## src/rtl/nonogram_option_store_ctrl.sv

```systemverilog
// nonogram_option_store_ctrl: packs parser line options sequentially into an external
// single-port option RAM, keeps a per-line base/count directory, and streams one line's
// options back per solver request once the board is loaded.
// Optional macro OPTSTORE_STATS_EN adds the total_opts / max_opts statistics outputs.
module nonogram_option_store_ctrl #(
  parameter int unsigned LINE_W    = 16,
  parameter int unsigned MAX_LINES = 22,
  parameter int unsigned ADDR_W    = 10,
  parameter int unsigned CNT_W     = 7
) (
  input  logic              clk,
  input  logic              rst,
  input  logic              clear,
  input  logic              write_ready,
  input  logic [LINE_W-1:0] line,
  input  logic              line_end,
  input  logic              board_done,
  input  logic              rd_req,
  input  logic [4:0]        rd_line,
  output logic [LINE_W-1:0] opt_out,
  output logic              opt_valid,
  output logic              opt_last,
  output logic              rd_done,
  output logic              rd_busy,
  output logic              board_loaded,
  output logic              overflow,
  output logic              mem_we,
  output logic [ADDR_W-1:0] mem_addr,
  output logic [LINE_W-1:0] mem_wdata,
`ifdef OPTSTORE_STATS_EN
  output logic [ADDR_W-1:0] total_opts,
  output logic [CNT_W-1:0]  max_opts,
`endif
  input  logic [LINE_W-1:0] mem_rdata
);

  typedef enum logic [1:0] {StLoad, StReady, StIssue, StDrain} state_e;

  localparam logic [4:0] LineLimit = 5'(MAX_LINES);

  state_e            state_q;
  logic [ADDR_W-1:0] wr_ptr_q;
  logic              full_q;      // last RAM location has been written
  logic [4:0]        line_idx_q;  // saturates at MAX_LINES
  logic [ADDR_W-1:0] base_q [MAX_LINES];
  logic [CNT_W-1:0]  cnt_q  [MAX_LINES];
  logic [CNT_W-1:0]  rd_cnt_q;
  logic [CNT_W-1:0]  issued_q;    // addresses issued so far, including the current one
  logic              opt_valid_q, opt_last_q, rd_done_q, rd_busy_q;
  logic              board_loaded_q, overflow_q, mem_we_q;
  logic [ADDR_W-1:0] mem_addr_q;
  logic [LINE_W-1:0] mem_wdata_q;
`ifdef OPTSTORE_STATS_EN
  logic [CNT_W-1:0]  max_opts_q;
`endif

  logic              line_ok, rd_ok, wr_accept, wr_drop;
  logic [CNT_W-1:0]  cur_cnt, sel_cnt;
  logic [ADDR_W-1:0] sel_base;

  // Decode the current write target and the directory entry of the requested read line.
  always_comb begin
    line_ok  = line_idx_q < LineLimit;
    cur_cnt  = '0;
    if (line_ok) cur_cnt = cnt_q[line_idx_q];
    wr_accept = (state_q == StLoad) && write_ready && line_ok && !full_q && (cur_cnt != '1);
    wr_drop   = (state_q == StLoad) && write_ready && !wr_accept;
    rd_ok     = rd_line < LineLimit;
    sel_cnt   = '0;
    sel_base  = '0;
    if (rd_ok) begin
      sel_cnt  = cnt_q[rd_line];
      sel_base = base_q[rd_line];
    end
  end

  // Single FSM: load-phase capture, directory upkeep, and read-phase streaming.
  always_ff @(posedge clk or negedge rst) begin
    if (!rst) begin
      state_q        <= StLoad;
      wr_ptr_q       <= '0;
      full_q         <= 1'b0;
      line_idx_q     <= '0;
      for (int unsigned i = 0; i < MAX_LINES; i++) begin
        base_q[i] <= '0;
        cnt_q[i]  <= '0;
      end
      rd_cnt_q       <= '0;
      issued_q       <= '0;
      opt_valid_q    <= 1'b0;
      opt_last_q     <= 1'b0;
      rd_done_q      <= 1'b0;
      rd_busy_q      <= 1'b0;
      board_loaded_q <= 1'b0;
      overflow_q     <= 1'b0;
      mem_we_q       <= 1'b0;
      mem_addr_q     <= '0;
      mem_wdata_q    <= '0;
`ifdef OPTSTORE_STATS_EN
      max_opts_q     <= '0;
`endif
    end else if (clear) begin
      // RAM contents and bases stay; counts of zero make stale bases harmless.
      state_q        <= StLoad;
      wr_ptr_q       <= '0;
      full_q         <= 1'b0;
      line_idx_q     <= '0;
      for (int unsigned i = 0; i < MAX_LINES; i++) cnt_q[i] <= '0;
      opt_valid_q    <= 1'b0;
      opt_last_q     <= 1'b0;
      rd_done_q      <= 1'b0;
      rd_busy_q      <= 1'b0;
      board_loaded_q <= 1'b0;
      overflow_q     <= 1'b0;
      mem_we_q       <= 1'b0;
`ifdef OPTSTORE_STATS_EN
      max_opts_q     <= '0;
`endif
    end else begin
      mem_we_q  <= 1'b0;
      rd_done_q <= 1'b0;
      unique case (state_q)
        StLoad: begin
          // An empty line keeps tracking wr_ptr, so its base is fixed by its first write.
          if (line_ok && (cur_cnt == '0)) base_q[line_idx_q] <= wr_ptr_q;
          if (wr_accept) begin
            mem_we_q            <= 1'b1;
            mem_addr_q          <= wr_ptr_q;
            mem_wdata_q         <= line;
            wr_ptr_q            <= wr_ptr_q + 1'b1;
            cnt_q[line_idx_q]   <= cur_cnt + 1'b1;
            if (wr_ptr_q == '1) full_q <= 1'b1;
`ifdef OPTSTORE_STATS_EN
            if ((cur_cnt + 1'b1) > max_opts_q) max_opts_q <= cur_cnt + 1'b1;
`endif
          end
          if (wr_drop) overflow_q <= 1'b1;
          if (line_end && line_ok) line_idx_q <= line_idx_q + 1'b1;
          if (board_done) state_q <= StReady;
        end
        StReady: begin
          board_loaded_q <= 1'b1;
          rd_busy_q      <= 1'b0;
          if (rd_req && !rd_busy_q) begin
            rd_busy_q <= 1'b1;
            rd_cnt_q  <= sel_cnt;
            if (sel_cnt == '0) begin
              // Invalid or empty line: finish immediately without data.
              rd_done_q <= 1'b1;
            end else begin
              mem_addr_q <= sel_base;
              issued_q   <= CNT_W'(1);
              state_q    <= StIssue;
            end
          end
        end
        StIssue: begin
          // Data for the address on the bus this cycle appears on mem_rdata next cycle.
          opt_valid_q <= 1'b1;
          if (issued_q == rd_cnt_q) begin
            opt_last_q <= 1'b1;
            rd_done_q  <= 1'b1;
            state_q    <= StDrain;
          end else begin
            mem_addr_q <= mem_addr_q + 1'b1;
            issued_q   <= issued_q + 1'b1;
          end
        end
        StDrain: begin
          opt_valid_q <= 1'b0;
          opt_last_q  <= 1'b0;
          rd_busy_q   <= 1'b0;
          state_q     <= StReady;
        end
      endcase
    end
  end

  assign opt_out      = opt_valid_q ? mem_rdata : '0;
  assign opt_valid    = opt_valid_q;
  assign opt_last     = opt_last_q;
  assign rd_done      = rd_done_q;
  assign rd_busy      = rd_busy_q;
  assign board_loaded = board_loaded_q;
  assign overflow     = overflow_q;
  assign mem_we       = mem_we_q;
  assign mem_addr     = mem_addr_q;
  assign mem_wdata    = mem_wdata_q;
`ifdef OPTSTORE_STATS_EN
  assign total_opts   = wr_ptr_q;
  assign max_opts     = max_opts_q;
`endif

endmodule

```

## config.mk

```make
export PLATFORM = ihp-sg13g2
export DESIGN_NAME = nonogram_option_store_ctrl
export DESIGN_NICKNAME = d
export VERILOG_FILES = /design/src/rtl/nonogram_option_store_ctrl.sv
export SDC_FILE = /design/constraint.sdc
export NUM_CORES = 1
export LEC_CHECK = 0
export BUFFER_PORTS_ARGS = -buffer_cell sg13g2_buf_2
export CORE_ASPECT_RATIO = 1.25
export CORE_UTILIZATION = 60
export CTS_BUF_LIST = sg13g2_buf_4 sg13g2_buf_8
export CTS_CLUSTER_DIAMETER = 150
export DETAILED_ROUTE_END_ITERATION = 10
export PLACE_DENSITY = 0.76
export SETUP_SLACK_MARGIN = 0.5
export SYNTH_ARGS = -nofsm -noshare
export SYNTH_HDL_FRONTEND = slang
export SYNTH_SLANG_ARGS = --single-unit
```

## constraint.sdc

```tcl
create_clock -name clk -period 2.5 [get_ports clk]
set_clock_uncertainty 0.2 [all_clocks]
set_input_delay 0.25 -clock clk [delete_from_list [all_inputs] [get_ports clk]]
set_output_delay 0.25 -clock clk [all_outputs]
set_load 0.05 [all_outputs]
```

==> flow_summary.json, run 1 <==
{
  "run_status": "complete, but fails checks",
  "violations": "negative setup slack",
  "number_of_flip_flops_and_latches_in_the_synthesized_netlist": 439,
  "worst_slack_setup_final_ps": -54.3,
  "final_util_pct": 71.2,
  "critical_path_endpoint_category": "register",
  "placeableCoreArea_mm2": 0.0721,
  "timing.critical_path.cells": "buf_2 -> buf_8 -> or2_2 -> nor2_2 -> buf_1 -> a22oi_1 -> nand4_1 -> buf_2 -> buf_1 -> nand3_1 -> buf_2 -> o21ai_1 -> buf_8 -> mux2_1 -> and2_1",
  "wl_per_cell_um": 37.0,
  "final.setup.tns_ps": -952,
  "startpoint_type": "register",
  "grt_use_metal4_pct": 1.07,
  "use_metal3_pct": 17.0,
  "htree_num_levels": 3,
  "synth-simple-area-share_pct": 11.9,
  "design.final.nets": 2580,
  "timing.critical_path.slowest_cell_delay_ps": 220,
  "die_y_um": 338,
  "syn-cell-area_mm2": 0.0440,
  "finalWeightedCongestion": 0.525,
  "critical_path_required_ps": 2490,
  "clock_sink_count": 439,
  "clockRootBuffer": "sg13g2_buf_8",
  "avgViaCountPerCell": 7.31,
  "grt_antenna_before_repair": 1,
  "ios": 93,
  "max_cap_viol_count": 0,
  "drtPass1Iterations": 7,
  "grt_pass1_vias": 18400,
  "grt_setup_unrepaired": "yes",
  "number_of_nets_in_the_synthesized_netlist": 2099,
  "slew_viol_final": 0,
  "finalCritPeriodShare_pct": 102,
  "hp-class": "in -> async",
  "cts_tree": "done",
  "dpl-instance-area_mm2": 0.0464,
  "drt_wl_total_um": 93900,
  "clock_path_buffers": 3,
  "synthesis.instances": 2055,
  "timing.final.setup_violations": 53,
  "well_tap_count": 0,
  "metal2_usage_pct": 34.3,
  "clkTransAtPathRegs_ps": 40,
  "synth_xor_area_share_pct": 0.793,
  "final_instance_area_mm2": 0.0513,
  "fmax_mhz": 392,
  "vias": 18500,
  "drt_iter0_drc": 1577,
  "max-vdd-ir-drop_mv": 5.44,
  "grt_start_max_net_pins": 9,
  "path_common_cell": "sg13g2_buf_2",
  "syn_area_per_cell_um2": 21.4,
  "yosys_warnings": 1,
  "die_w_um": 277,
  "layout_min_cycle_time_ps": 2550,
  "synth_comb_area_leader": "multiplexers",
  "numPortBuffers": 92,
  "path_class": "reg -> reg",
  "final-hold-violation-count": 0,
  "portion_of_netlist_area_occupied_by_mux_cells_pct": 26.2,
  "cts_inserted_buffers": 64,
  "critical_path.slowest_cell": "sg13g2_dfrbpq_2",
  "grt_first_pass_wirelength_um": 138000,
  "synth-compound-area-share_pct": 5.13,
  "starting_density_of_the_core_pct": 61.0,
  "drtAntennaViolNets": 0,
  "critical_path_arrival_ps": 2540,
  "critPathMaxFanout": 7,
  "clock_latency_ps": 320,
  "drcViolationCount": 0,
  "postSynth.topFlopCell": "sg13g2_dfrbpq_1",
  "number_of_max_fanout_violations_in_the_final_report": 0,
  "layout_cell_share_with_drive_strength_beyond_1_pct": 21.2,
  "floorplan.rows": 79,
  "powerDensity_mw_per_mm2": 340,
  "globalRouteTotalUtil_pct": 12.6,
  "timing.slew.headroom_pct": 82.5,
  "hold-worst-slack_ps": 39.0,
  "globalRouteOverflowTotal": 0,
  "design.die.area_mm2": 0.0936,
  "max_slew.worst_pin.slew_ps": 438,
  "ys_types": 40,
  "areaGrowthSynthToFinish_pct": 16.8,
  "antenna-diode-count": 0,
  "globalRoute.busiestLayer": "Metal2",
  "place_hpwl_um": 67800,
  "leakage_power_of_the_design_nw": 1750,
  "yosysSeqAreaShare_pct": 48.9
}
-- synthesized netlist by cell type, types with 8 or more instances --
library cell,number,area [µm²]
sg13g2_or2_1,17,154
sg13g2_xor2_1,9,131
sg13g2_nor3_1,32,290
sg13g2_xnor2_1,15,218
sg13g2_buf_8,49,1160
sg13g2_nand4_1,21,229
sg13g2_a21oi_1,87,789
sg13g2_inv_1,20,109
sg13g2_nor2_1,66,479
sg13g2_and2_1,95,862
sg13g2_nand3_1,50,454
sg13g2_buf_1,119,864
sg13g2_mux2_1,417,7570
sg13g2_a22oi_1,28,304
sg13g2_and4_1,8,116
sg13g2_dfrbpq_1,439,21500
sg13g2_mux4_1,104,3960
sg13g2_nor2b_1,77,699
sg13g2_nand2b_1,47,426
sg13g2_nand2_1,111,806
sg13g2_a221oi_1,16,232
sg13g2_nor3_2,21,343
sg13g2_buf_2,50,454
sg13g2_o21ai_1,91,826
sg13g2_buf_4,25,363
-- power breakdown --
group | switching [mW] | total (mW) | internal, mW
clock network | 1.70 | 3.61 | 1.92
logic | 1.81 | 3.61 | 1.80
registers | 0.213 | 10.2 | 10.0
-- worst paths after layout --
check / slack [ps] / start / to / cells past startpoint
max in group asynchronous: 1270 / rst / base_q[54] / 4
min: 40 / rst / cnt_q[101] / 1
min reg2reg: 90 / opt_last / opt_last / 2
max: -50 / line_idx_q[0] / cnt_q[45] / 15
max reg2reg: -50 / line_idx_q[0] / cnt_q[45] / 15
min in group clk: 50 / line_end / line_idx_q[1] / 4
-- area by class of cell --
class	instances	area, µm²
clock buffers	65	1530
clock inverters	1	5.44
fillers	2821	20800
inverters	22	129
multi-input cells	1348	19800
flip-flops and latches	439	21500
repair buffers	661	8340
-- repair_timing --
action                                  CTS  global route
gates resized for setup                 186           110
pin swaps                               102            63
setup buffers                            81            42
hold buffers                             18             0
endpoints found under the setup margin  422           423
hold endpoints to repair                 18             0
-- kinds of logic (layout without fill, tap and decap cells) --
logic type	Yosys count	in the layout
flip-flops	439	439
buffers and inverters	268	749
AND/OR/NAND/NOR	573	573
XOR/XNOR	24	24
AO/OA/AOI/OAI	230	230
multiplexers	521	521
-- worst max-delay path: cells and delay by family (launching register included) --
| family | cells | cell delay, ps |
|---|---|---|
| AND/OR/NAND/NOR | 5 | 680 |
| AO/OA/AOI/OAI | 2 | 280 |
| flip-flops | 1 | 220 |
| multiplexers | 1 | 160 |
| buffers and inverters | 7 | 880 |
-- state kept, by name, summed over array words and instances (netlist names) --
signal and flops:
wr_ptr_q 10, full_q 1, base_q 220, rd_cnt_q 7, rd_busy 1, opt_last 1
cnt_q 154, issued_q 7, opt_valid 1, mem_addr 10, state_q 2, mem_wdata 16
mem_we 1, overflow 1, rd_done 1, board_loaded 1, line_idx_q 5
-- layout by cell type, fill, tap and decap left out, types with 50 or more instances in the layout --
master,netlist,final
sg13g2_dfrbpq_1,439,432
sg13g2_nor2_1,66,61
sg13g2_buf_8,49,194
sg13g2_mux2_1,417,417
sg13g2_nor2b_1,77,72
sg13g2_mux4_1,104,104
sg13g2_o21ai_1,91,91
sg13g2_and2_1,95,95
sg13g2_nand3_1,50,50
sg13g2_buf_1,119,307
sg13g2_nand2_1,111,84
sg13g2_buf_2,50,172
-- metal layers --
layer   part of all wire, %  up-vias  wire length (µm)
Metal1                    -     8713                 -
Metal2                   55     8949             51500
Metal3                   37      874             35000
Metal4                  7.9       12              7380
Metal5                0.080        -                75
-- metrics by stage --
| stage | setup WS [ps] | std cells | power [mW] |
|---|---|---|---|
| 6_report | -54.3 | 2536 | 17.5 |
| 5_1_grt | -96.3 | 2536 | 17.9 |
| 4_1_cts | 65.7 | 2494 | 17.2 |
| 3_5_place_dp | -47.9 | 2329 | 13.3 |
| 3_3_place_gp | 11.5 | 2329 | 13.2 |
| 2_1_floorplan | 355 | 2055 | 12.5 |
(Power assumes the default switching activity.)
==> run 2: changes to the inputs <==
ABC_AREA = 1   (was unset)
SETUP_SLACK_MARGIN = unset   (was 0.5)
==> run 2 against run 1 <==
The flow now finishes without violations; via count increased by 27%; first-iteration DRC count up 41%; sequential power hardly changed; sequential share of layout area is 2.8 points higher.
==> flow_summary.json, run 2 <==
{
  "run_status": "finished, final reports clean",
  "netSwitchingFraction_pct": 23.5,
  "cts_tree": "done",
  "crit_family": "buffers and inverters",
  "die_y_um": 341,
  "grt_start_max_net_pins": 9,
  "most-common-layout-cells": "sg13g2_nand2_1, sg13g2_nand3_1, sg13g2_dfrbpq_1",
  "syn_area_per_cell_um2": 14.4,
  "fillCellCount": 3777,
  "fmax_mhz": 419,
  "critical_path_required_ps": 2490,
  "hold-worst-slack_ps": 74.4,
  "power.share.sequential_pct": 61.3,
  "critPathBufInv": 9,
  "max_slew.worst_pin.slew_ps": 413,
  "finalWeightedCongestion": 0.602,
  "design.final.nets": 3520,
  "p_total_mw": 16.8,
  "largest_register_ff_count": 220,
  "timing.final.setup_violations": 0,
  "ios": 93,
  "wl_per_cell_um": 30.2,
  "pre_cts_ws_ps": 9.93,
  "antenna-diode-count": 0,
  "globalRouteTotalUtil_pct": 14.0,
  "clock_path_buffers": 3,
  "areaGrowthSynthToFinish_pct": 6.85,
  "die_w_um": 280,
  "synth_most_common_cell": "sg13g2_nand2_1",
  "final-hold-violation-count": 0,
  "leakage_power_of_the_design_nw": 1860,
  "min_from": "rd_req",
  "vias": 23500,
  "worst_slack_setup_final_ps": 115,
  "yosysTopAreaCell": "sg13g2_dfrbpq_1",
  "critical_path_endpoint_category": "register",
  "drt_iter0_drc": 2229,
  "floorplan.rows": 80,
  "critPathMaxFanout": 8,
  "startpoint_type": "register",
  "slew_viol_final": 0,
  "starting_density_of_the_core_pct": 60.9,
  "finalCritPeriodShare_pct": 95.4,
  "timing.critical_path.slowest_cell_delay_ps": 250,
  "yosys_warnings": 1,
  "max-vdd-ir-drop_mv": 10.1,
  "drtPass1Iterations": 7,
  "number_of_nets_in_the_synthesized_netlist": 3176,
  "multi_input_area_mm2": 0.0190,
  "p_int_mw": 12.8,
  "synth.cells.most_frequent": "sg13g2_nand2_1, sg13g2_nand3_1, sg13g2_dfrbpq_1, sg13g2_o21ai_1, sg13g2_nand2b_1",
  "top_register": "base_q",
  "grt_pass1_vias": 21900,
  "yosysTopAreaCellShare_pct": 47.7,
  "drcViolationCount": 0,
  "design.die.area_mm2": 0.0956,
  "syn-cell-area_mm2": 0.0450,
  "final_cell_count_no_fill": 3476,
  "number_of_max_fanout_violations_in_the_final_report": 0,
  "place_hpwl_um": 82900,
  "layout_cell_share_with_drive_strength_beyond_1_pct": 10.4,
  "well_tap_count": 0,
  "final_instance_area_mm2": 0.0481,
  "max_cap_viol_count": 0,
  "dpl-instance-area_mm2": 0.0461,
  "powerDensity_mw_per_mm2": 348,
  "critical_path.slowest_cell": "sg13g2_dfrbpq_2",
  "most_common_cell_after_layout_fill_and_taps_aside": "sg13g2_nand2_1",
  "setup.worst_path.start": "line_idx_q[1]",
  "final.setup.tns_ps": 0,
  "final_util_pct": 65.0,
  "ys_types": 32,
  "drtAntennaViolNets": 0,
  "clkTransAtPathRegs_ps": 40,
  "path_class": "reg -> reg",
  "number_of_flip_flops_and_latches_in_the_synthesized_netlist": 439,
  "cts_inserted_buffers": 64,
  "numPortBuffers": 92,
  "clock_latency_ps": 340,
  "critical_path_arrival_ps": 2380,
  "combinationalPowerShare_pct": 17.2,
  "htree_num_levels": 3,
  "hp-class": "in -> reg",
  "avgViaCountPerCell": 6.77,
  "postSynth.topFlopCell": "sg13g2_dfrbpq_1",
  "ff_latch_area_mm2": 0.0215,
  "drt_wl_total_um": 105000,
  "timing.slew.headroom_pct": 83.5,
  "regToRegStartpoint": "line_idx_q[1]",
  "switching_power_mw": 3.94,
  "globalRouteOverflowTotal": 0,
  "clk_network_pwr_share_pct": 21.6,
  "grt_antenna_before_repair": 0,
  "layout_min_cycle_time_ps": 2390,
  "timing.critical_path.cells": "buf_1 -> nand2_2 -> inv_4 -> buf_4 -> buf_1 -> a22oi_1 -> a21o_1 -> nand4_1 -> nand4_1 -> buf_2 -> buf_4 -> nand3_1 -> buf_8 -> buf_2 -> buf_2 -> o21ai_1",
  "grt_first_pass_wirelength_um": 158000,
  "placeableCoreArea_mm2": 0.0740,
  "yosysSeqAreaShare_pct": 47.7,
  "clockRootBuffer": "sg13g2_buf_8",
  "path_common_cell": "sg13g2_buf_2",
  "dpl.cell_count": 3373,
  "post_synth_main_area_contributors": "sg13g2_dfrbpq_1, sg13g2_nand2_1, sg13g2_nand3_1, sg13g2_o21ai_1, sg13g2_nand2b_1",
  "clock_sink_count": 439,
  "synthesis.instances": 3132
}
-- run 2: metal layers --
layer	vias to the layer above	global-route usage, %	wire length [µm]
Metal5	-	0	176
Metal1	11200	-	-
Metal2	10900	35.8	51600
Metal4	36	2.03	11900
Metal3	1364	19.9	41200
-- run 2: cell type report --
| type | instances | area share (%) |
|---|---|---|
| flip-flops and latches | 439 | 44.7 |
| multi-input cells | 2219 | 39.5 |
| repair buffers | 573 | 10.5 |
| clock buffers | 65 | 3.19 |
| inverters | 179 | 2.20 |
| clock inverters | 1 | 0.0113 |
-- run 2: timing repair --
action                                 4_1_cts  5_1_grt
hold buffers                                19        0
setup buffers                                0       20
setup endpoints to repair                    4      349
pin swaps                                    0        2
endpoints found under the hold margin       22        0
gates resized for setup                      1       12
-- run 2: kinds of logic after synthesis --
family,share of synthesized area [%]
buf+inv,10.1
flops,47.7
xor+xnor,0.612
simple gates,30.3
compound gates,11.3
-- run 2: power groups by stage --
stage | sequential (mW) | combinational [mW] | clock, mW
global route | 10.3 | 3.09 | 3.85
floorplan | 10.6 | 1.75 | 0
detailed placement | 10.4 | 2.78 | 0
global placement | 10.3 | 2.72 | 0
finish | 10.3 | 2.88 | 3.61
CTS | 10.3 | 2.81 | 3.61
-- run 2: worst paths after layout --
check                                to  depth (start not counted)  slack, ps
max                        mem_wdata[2]                         16        110
min                             rd_done                          5         70
max reg2reg                mem_wdata[2]                         16        110
min reg2reg                 base_q[130]                          2         90
max in group asynchronous    base_q[69]                          5       1220
min in group asynchronous     cnt_q[94]                          2        170
-- run 2: tightest hold or removal path: stages --
cell and delay, ps:
sg13g2_buf_2 60, sg13g2_nand2_1 90, sg13g2_inv_1 50, sg13g2_nand3_1 60
sg13g2_a21oi_1 50
==> run 3: changes to the inputs <==
--- a/config.mk
+++ b/config.mk
@@ -9,4 +9,5 @@
 export BUFFER_PORTS_ARGS = -buffer_cell sg13g2_buf_2
 export CORE_ASPECT_RATIO = 1.25
+export CORE_MARGIN = 25
 export CORE_UTILIZATION = 60
 export CTS_BUF_LIST = sg13g2_buf_4 sg13g2_buf_8
==> constraint.sdc (replaced) <==
create_clock -name clk -period 2.5 [get_ports clk]
set_clock_uncertainty 0.2 [all_clocks]
set_input_delay 0.25 -clock clk [delete_from_list [all_inputs] [get_ports clk]]
set_output_delay 0.25 -clock clk [all_outputs]
set_load 0.005 [all_outputs]
==> run 3 against run 2 <==
Wire length grew 1.1%; sequential share of layout area shrank 0.19 points; sequential cell count unchanged; critical endpoint is now cnt_q[3]; highest routed layer unchanged; combinational power shrank 11%; critical path type unchanged; largest cell class unchanged; largest power group unchanged.
==> flow_summary.json, run 3 (synthesized netlist as in run 2, its figures left out) <==
{
  "timing.final.setup_violations": 0,
  "worst_hold_path.endpoint": "state_q[1]",
  "critical_path_required_ps": 2510,
  "drtPass1Iterations": 5,
  "leakage_power_of_the_design_nw": 1830,
  "well_tap_count": 0,
  "dpl-instance-area_mm2": 0.0460,
  "drcViolationCount": 0,
  "die_w_um": 295,
  "floorplan.rows": 80,
  "final-hold-violation-count": 0,
  "globalRouteOverflowTotal": 0,
  "run_status": "finished, final reports clean",
  "starting_density_of_the_core_pct": 61.0,
  "clock_latency_ps": 340,
  "wl_per_cell_um": 30.6,
  "startpoint_type": "register",
  "multi_input_area_mm2": 0.0190,
  "globalRouteTotalUtil_pct": 13.0,
  "clock_path_buffers": 3,
  "drt_wl_total_um": 106000,
  "place_hpwl_um": 83300,
  "largest_register_ff_count": 220,
  "min_from": "clear",
  "grt_antenna_before_repair": 0,
  "antenna-diode-count": 0,
  "critical_path_endpoint_category": "register",
  "grt_start_max_net_pins": 9,
  "critPathMaxFanout": 7,
  "powerDensity_mw_per_mm2": 341,
  "grt_pass1_vias": 22200,
  "setup.worst_path.start": "line_idx_q[1]",
  "ff_latch_area_mm2": 0.0215,
  "max_cap_viol_count": 0,
  "regToRegStartpoint": "line_idx_q[1]",
  "timing.slew.headroom_pct": 84.7,
  "finalCritPeriodShare_pct": 96.8,
  "max_slew.worst_pin.slew_ps": 383,
  "placeableCoreArea_mm2": 0.0739,
  "ios": 93,
  "top_register": "base_q",
  "design.die.area_mm2": 0.105,
  "most_common_cell_after_layout_fill_and_taps_aside": "sg13g2_nand2_1",
  "drt_iter0_drc": 2044,
  "clock_sink_count": 439,
  "cts_tree": "done",
  "cts_inserted_buffers": 64,
  "metal2_usage_pct": 33.1,
  "max-vdd-ir-drop_mv": 10.9,
  "grt_use_metal4_pct": 2.40,
  "clkTransAtPathRegs_ps": 40,
  "numPortBuffers": 92,
  "die_y_um": 356,
  "layout_min_cycle_time_ps": 2420,
  "r2r_setup_slack_ps": 80,
  "globalRoute.busiestLayer": "Metal2",
  "hp-class": "in -> reg",
  "clockRootBuffer": "sg13g2_buf_8",
  "htree_num_levels": 3,
  "worst_hold_path.num_cells": 3,
  "timing.rr.end": "cnt_q[3]",
  "vias": 23600,
  "p_total_mw": 16.5,
  "grt_first_pass_wirelength_um": 160000,
  "use_metal3_pct": 18.1,
  "ff2ff_path_depth": 18,
  "areaGrowthSynthToFinish_pct": 7.31,
  "number_of_max_fanout_violations_in_the_final_report": 0,
  "drtAntennaViolNets": 0,
  "final.setup.tns_ps": 0,
  "path_class": "reg -> reg",
  "design.final.nets": 3516,
  "fillCellCount": 3788,
  "final_instance_area_mm2": 0.0483,
  "avgViaCountPerCell": 6.81,
  "critical_path_arrival_ps": 2430,
  "finalWeightedCongestion": 0.585,
  "layout_cell_share_with_drive_strength_beyond_1_pct": 11.1,
  "fmax_mhz": 413,
  "most-common-layout-cells": "sg13g2_nand2_1, sg13g2_nand3_1, sg13g2_dfrbpq_1",
  "slew_viol_final": 0
}
## run 3: worst max path at each step
stage / slack (ps) / depth (start not counted) / end
after floorplan: 530 / 20 / wr_ptr_q[5]
after global placement: -130 / 17 / mem_addr[8]
after detailed placement: -140 / 16 / mem_wdata[5]
after CTS: 0.3 / 17 / cnt_q[119]
after global routing: -20 / 16 / base_q[196]
final: 80 / 18 / cnt_q[3]
## run 3: worst max-delay path, cell delays in order (launching register included)
cell and delay (ps):
sg13g2_dfrbpq_2 230, sg13g2_buf_4 140, sg13g2_nand2_2 80, sg13g2_buf_2 130, sg13g2_o21ai_1 130, sg13g2_nor2_1 70
sg13g2_nor2_1 120, sg13g2_nor2_1 70, sg13g2_nand2b_1 70, sg13g2_nor2_2 70, sg13g2_nor3_2 120, sg13g2_nand4_1 170
sg13g2_buf_2 140, sg13g2_buf_2 100, sg13g2_buf_2 110, sg13g2_nand3_1 60, sg13g2_buf_4 130, sg13g2_nand3_1 90
sg13g2_nand2_1 60
## run 3: repair_timing
action | in CTS | in global routing
pin swaps | 5 | 5
endpoints found under the hold margin | 17 | 2
setup buffers | 7 | 29
gates resized for setup | 4 | 52
endpoints found under the setup margin | 278 | 342
hold buffers | 17 | 2
## run 3: report_power, final
group          switching [mW]  total [mW]  internal, mW
registers               0.189        10.3          10.1
clock network            1.74        3.65          1.91
logic                    1.66        2.56         0.896
## run 3: metal layers
metal	share of wire (%)	wire, µm
Metal2	49	52200
Metal5	0.14	151
Metal3	39	41200
Metal4	12	12500
## run 3: stage by stage
step / hold WS [ps] / std cells / utilization [%] / setup slack [ps]
floorplan: 65.4 / 3132 / - / 534
finish: 56.2 / 3472 / 65.4 / 79.2
detailed placement: 78.6 / 3351 / 62.2 / -141
global placement: 74.7 / 3351 / 62.2 / -126
global route: 20.1 / 3472 / 65.4 / -21.9
CTS: 5.97 / 3441 / 64.8 / 0.286
## run 3: area by class of cell
cell class	instances	share of cell area, %
repair buffers	569	10.8
flip-flops and latches	439	44.5
inverters	179	2.20
multi-input cells	2219	39.4
clock inverters	1	0.0113
clock buffers	65	3.17
